**src/rtl/matrix_frame_loader.sv**
```systemverilog
// rtl/matrix_frame_loader.sv - pattern store and column streamer for the dot-matrix driver load interface
// Streams NUM_COLS columns per start request, optional clear first, with an auto-advancing scroll offset.
module matrix_frame_loader #(
    parameter int NUM_COLS = 16,
    parameter int DEPTH    = 32,
    parameter int GAP      = 1
) (
    input  logic        CLK,
    input  logic        RESET,
    input  logic        wr_en,
    input  logic [4:0]  wr_addr,
    input  logic [15:0] wr_data,
    input  logic        start,
    input  logic        clear_req,
    input  logic        scroll_en,
    input  logic        offset_ld,
    input  logic [4:0]  offset_in,
    output logic [4:0]  column_id,
    output logic [15:0] in_column,
    output logic        LOAD,
    output logic        IN_CLR,
    output logic        busy,
    output logic        done,
    output logic [4:0]  offset
);

    typedef enum logic [2:0] {
        S_IDLE,
        S_CLR,
        S_LD,
        S_GAP,
        S_FIN
    } state_t;

    localparam logic [4:0] LAST_COL = 5'(NUM_COLS - 1);
    localparam logic [3:0] GAP_LAST = 4'((GAP > 0) ? (GAP - 1) : 0);
    localparam bit         HAS_GAP  = (GAP > 0);

    state_t      state;
    state_t      state_nxt;
    logic [15:0] store [DEPTH];
    logic [4:0]  col_idx;
    logic [3:0]  gap_cnt;
    logic        scroll_q;
    logic [4:0]  rd_addr;
    logic        last_col;
    logic        gap_done;

    logic        load_nxt;
    logic        clr_nxt;
    logic        busy_nxt;
    logic        done_nxt;
    logic [4:0]  column_id_nxt;
    logic [15:0] in_column_nxt;

    // 5-bit add wraps naturally, giving the modulo-32 scroll window
    assign rd_addr  = col_idx + offset;
    assign last_col = (col_idx == LAST_COL);
    assign gap_done = (gap_cnt == GAP_LAST);

    always_ff @(posedge CLK) begin
        if (RESET) begin
            state <= S_IDLE;
        end else begin
            state <= state_nxt;
        end
    end

    always_comb begin
        state_nxt = state;
        case (state)
            S_IDLE: begin
                if (start) begin
                    state_nxt = clear_req ? S_CLR : S_LD;
                end
            end
            S_CLR: state_nxt = S_LD;
            S_LD: begin
                if (last_col) begin
                    state_nxt = S_FIN;
                end else if (HAS_GAP) begin
                    state_nxt = S_GAP;
                end else begin
                    state_nxt = S_LD;
                end
            end
            S_GAP: begin
                if (gap_done) begin
                    state_nxt = S_LD;
                end
            end
            S_FIN:   state_nxt = S_IDLE;
            default: state_nxt = S_IDLE;
        endcase
    end

    // Strobes are registered, so they appear one cycle after the state that produces them
    always_comb begin
        load_nxt      = (state == S_LD);
        clr_nxt       = (state == S_CLR);
        done_nxt      = (state == S_FIN);
        busy_nxt      = (state_nxt != S_IDLE);
        column_id_nxt = column_id;
        in_column_nxt = in_column;
        if (state == S_LD) begin
            column_id_nxt = col_idx;
            in_column_nxt = store[rd_addr];
        end
    end

    always_ff @(posedge CLK) begin
        if (RESET) begin
            column_id <= '0;
            in_column <= '0;
            LOAD      <= 1'b0;
            IN_CLR    <= 1'b0;
            busy      <= 1'b0;
            done      <= 1'b0;
            offset    <= '0;
            col_idx   <= '0;
            gap_cnt   <= '0;
            scroll_q  <= 1'b0;
        end else begin
            column_id <= column_id_nxt;
            in_column <= in_column_nxt;
            LOAD      <= load_nxt;
            IN_CLR    <= clr_nxt;
            busy      <= busy_nxt;
            done      <= done_nxt;
            case (state)
                S_IDLE: begin
                    if (offset_ld) begin
                        offset <= offset_in;
                    end
                    if (start) begin
                        scroll_q <= scroll_en;
                        col_idx  <= '0;
                    end
                end
                S_LD: begin
                    gap_cnt <= '0;
                    if (!last_col && !HAS_GAP) begin
                        col_idx <= col_idx + 5'd1;
                    end
                end
                S_GAP: begin
                    gap_cnt <= gap_cnt + 4'd1;
                    if (gap_done) begin
                        col_idx <= col_idx + 5'd1;
                    end
                end
                S_FIN: begin
                    if (scroll_q) begin
                        offset <= offset + 5'd1;
                    end
                end
                default: ;
            endcase
        end
    end

    // Pattern store is not reset; a same-cycle read of the written entry sees the old word
    always_ff @(posedge CLK) begin
        if (wr_en) begin
            store[wr_addr] <= wr_data;
        end
    end

endmodule

```
**config.mk**
```make
export PLATFORM = ihp-sg13g2
export DESIGN_NAME = matrix_frame_loader
export DESIGN_NICKNAME = d
export VERILOG_FILES = /design/src/rtl/matrix_frame_loader.sv
export SDC_FILE = /design/constraint.sdc
export NUM_CORES = 1
export LEC_CHECK = 0
export BUFFER_PORTS_ARGS = -buffer_cell sg13g2_buf_2
export CAP_MARGIN = 20
export CELL_PAD_IN_SITES_DETAIL_PLACEMENT = 2
export CELL_PAD_IN_SITES_GLOBAL_PLACEMENT = 2
export CORE_MARGIN = 20
export CORE_UTILIZATION = 45
export CTS_CLUSTER_DIAMETER = 200
export DETAILED_ROUTE_END_ITERATION = 12
export PLACE_DENSITY_LB_ADDON = 0.1
export SYNTH_ARGS = -nofsm -noshare
export SYNTH_HDL_FRONTEND = slang
export SYNTH_SLANG_ARGS = --single-unit
```
**constraint.sdc**
```tcl
create_clock -name CLK -period 1.7 [get_ports CLK]
set_clock_uncertainty 0.05 [all_clocks]
set_input_delay 0.255 -clock CLK [delete_from_list [all_inputs] [get_ports CLK]]
set_output_delay 0.255 -clock CLK [all_outputs]
set_load 0.1 [all_outputs]
```
==> flow_summary.yaml <==
logic_synthesis:
  syn_area_um2: 51300
  ys_top_cells_by_area: "dfrbpq_1 53%, mux2_1 24%, mux4_1 5.9%"
  yosys_most_used_dff: "dfrbpq_1"
  ys_top_cells_by_count: "691 x mux2_1, 555 x dfrbpq_1, 104 x a22oi_1, 104 x buf_1, 97 x buf_2"
  yosys.area.top_type: "dfrbpq_1"
  yosysMostFrequentCell: "mux2_1"
  synth_area_per_cell_um2: 24.0
  ys_seq_area_frac: 0.530
  yosysWarnings: 1
  synth_cell_types: 35
  synth_top_cell_area_share: 0.530
  ys_seq_elements: 555
  syn_inst: 2138
global_routing:
  grt_max_degree: 17
  grt_pass1_vias: 21100
  grt.total_usage: 0.111
  grt_use_metal3: 0.177
  busiest_layer: "Metal2"
  grt_util_metal4: 0.00118
  grt_use_metal2: 0.274
  antenna_found_initial: 0
  grt_pass1_wl_um: 178000
  grt.overflow.total: 0
clocking:
  clock_path_buffers: 3
  clk_latency_ps: 340
  tritoncts: "done"
  numCtsBuffers: 87
  path_clk_slew_ps: 20
  h-tree-depth: 4
  root_buffer: "buf_16"
  cts_sinks: 555
final_layout:
  final_cells: 3032
  area_delta_synth_final_pct: 23.5
  drive_gt1_frac: 0.160
  final_util: 0.565
  fin_area_um2: 63400
  nNetsFinal: 3056
  antenna_cells: 0
floorplan:
  start_util: 0.457
  core_area_um2: 112000
  num_io_pins: 63
  fp.dieArea_um2: 143000
  rows: 88
  tapCellCount: 0
  die_y_um: 378
  fp.dieW_um: 378
placed_design:
  place_area_um2: 57800
  dp_hpwl_um: 90700
  place_inst: 2903
  port_buffers: 62
  finalWeightedCongestion: 0.506
  place_ws_ps: -493
power:
  p_leak_nw: 3500
  power_density_nw_per_um2: 629
  total_power_mw: 39.9
  peakVddDrop_mv: 12.1
setup_path:
  start_kind: "flop"
  crit_fanout: 4
  critPathKind: "reg -> reg"
  r2r_setup_slack_ps: -140
  crit_family: "compound AO/OA/AOI/OAI gates"
  worstPathBufferInverterCount: 5
  crit_chain: "buf_2 > a22oi_1 > buf_2 > o21ai_1 > buf_8 > nand2_2 > buf_8 > buf_8 > a221oi_1 > nor4_2 > nor4_2"
  slowest_delay_ps: 370
  crit_path_top_delay_cell: "a221oi_1"
  cp.arrival_ps: 1990
  cp-end-kind: "flop"
  crit_top_cell: "buf_8"
  required_ps: 1850
sta:
  relSlewSlack: 0.826
  whs_ps: 124
  fin_tns_setup_ps: -1280
  final-setup-viol-count: 16
  fmax_mhz: 543
  slew_viol_final: 0
  setup_ws_ps: -141
  finalHoldViolCount: 0
  drv_fanout: 1
  rsz0062_at_grt: "yes"
  fin_crit_sh: 1.08
  tightest_slew_ps: 435
  period_minus_slack_ps: 1840
min_path:
  hold_class: "in -> reg"
route:
  drt-wirelength-per-cell_um: 40.3
  antenna_left: 0
  viasPerCell: 6.24
  drcViolationCount: 0
  first_iter_violations: 888
  vias: 18900
  wl_um: 122000
  first_pass_iters: 4
run_status:
  status: "finished with violations"
  violations: "max-fanout violations, negative setup slack"
flow_run:
  max_cap_viol_count: 0
## path summary, 6_finish.rpt
kind | endpoint | from | depth (start not counted)
max | in_column[2] | col_idx[1] | 11
min reg2reg | column_id[3] | column_id[3] | 2
max reg2reg | in_column[2] | col_idx[1] | 11
min | busy | start | 3
## power by group
part / internal, mW / switching (mW) / total, mW
logic: 3.08 / 2.40 / 5.48
clock network: 8.36 / 4.17 / 12.5
registers: 20.8 / 1.02 / 21.9
total: 32.3 / 7.60 / 39.9
## flip-flops by register name, summed over array words and instances (netlist names)
register   cells
store        512
in_column     16
col_idx        5
column_id      5
offset         5
gap_cnt        4
state          3
IN_CLR         1
LOAD           1
busy           1
done           1
scroll_q       1
## area by class of cell
class	instances	area [um2]
fillers	6083	48900
flip-flops and latches	555	27200
multi-input cells	1311	21400
repair buffers	507	6280
clock buffers	98	4450
tie cells	555	4030
inverters	6	32.7
## tightest hold or removal path, cell delays in order
cell     delay (ps)
buf_2            70
inv_1            70
a21oi_1          80
## logic make-up (layout without fill, tap and decap cells)
| logic type | count (synthesis) | count (layout) | synth area share |
|---|---|---|---|
| compound gates | 253 | 253 | 0.0506 |
| buf+inv | 271 | 611 | 0.0567 |
| mux | 771 | 771 | 0.304 |
| simple gates | 276 | 276 | 0.0561 |
| xor+xnor | 11 | 11 | 0.00311 |
| other cells | 1 | 555 | 0.000141 |
| flops | 555 | 555 | 0.530 |
## per-layer routing
| layer | vias to the layer above | routed length (um) | part of all wire |
|---|---|---|---|
| Metal1 | 9573 | - | - |
| Metal5 | - | 49 | 0.00040 |
| Metal3 | 218 | 53800 | 0.44 |
| Metal2 | 9119 | 66500 | 0.54 |
| Metal4 | 2 | 1760 | 0.014 |
## cells in the final DEF (no fill, tap or decap), types with 13 or more instances in the layout
cell type,n
a21oi_1,60
a221oi_1,16
a22oi_1,104
and2_1,21
buf_1,206
buf_16,122
buf_2,175
buf_4,32
buf_8,69
dfrbpq_1,550
mux2_1,677
mux2_2,14
mux4_1,80
nand2_1,28
nand2b_1,38
nor2_1,53
nor2b_1,34
nor3_1,13
nor3_2,25
nor4_2,33
o21ai_1,63
tiehi,555
## timing repair
item	4_1_cts	5_1_grt
hold buffers	1	0
hold endpoints to repair	1	0
endpoints found under the setup margin	16	17
pin swaps	49	29
resized for setup	86	29
setup buffers	17	18
(Power assumes the default switching activity.)
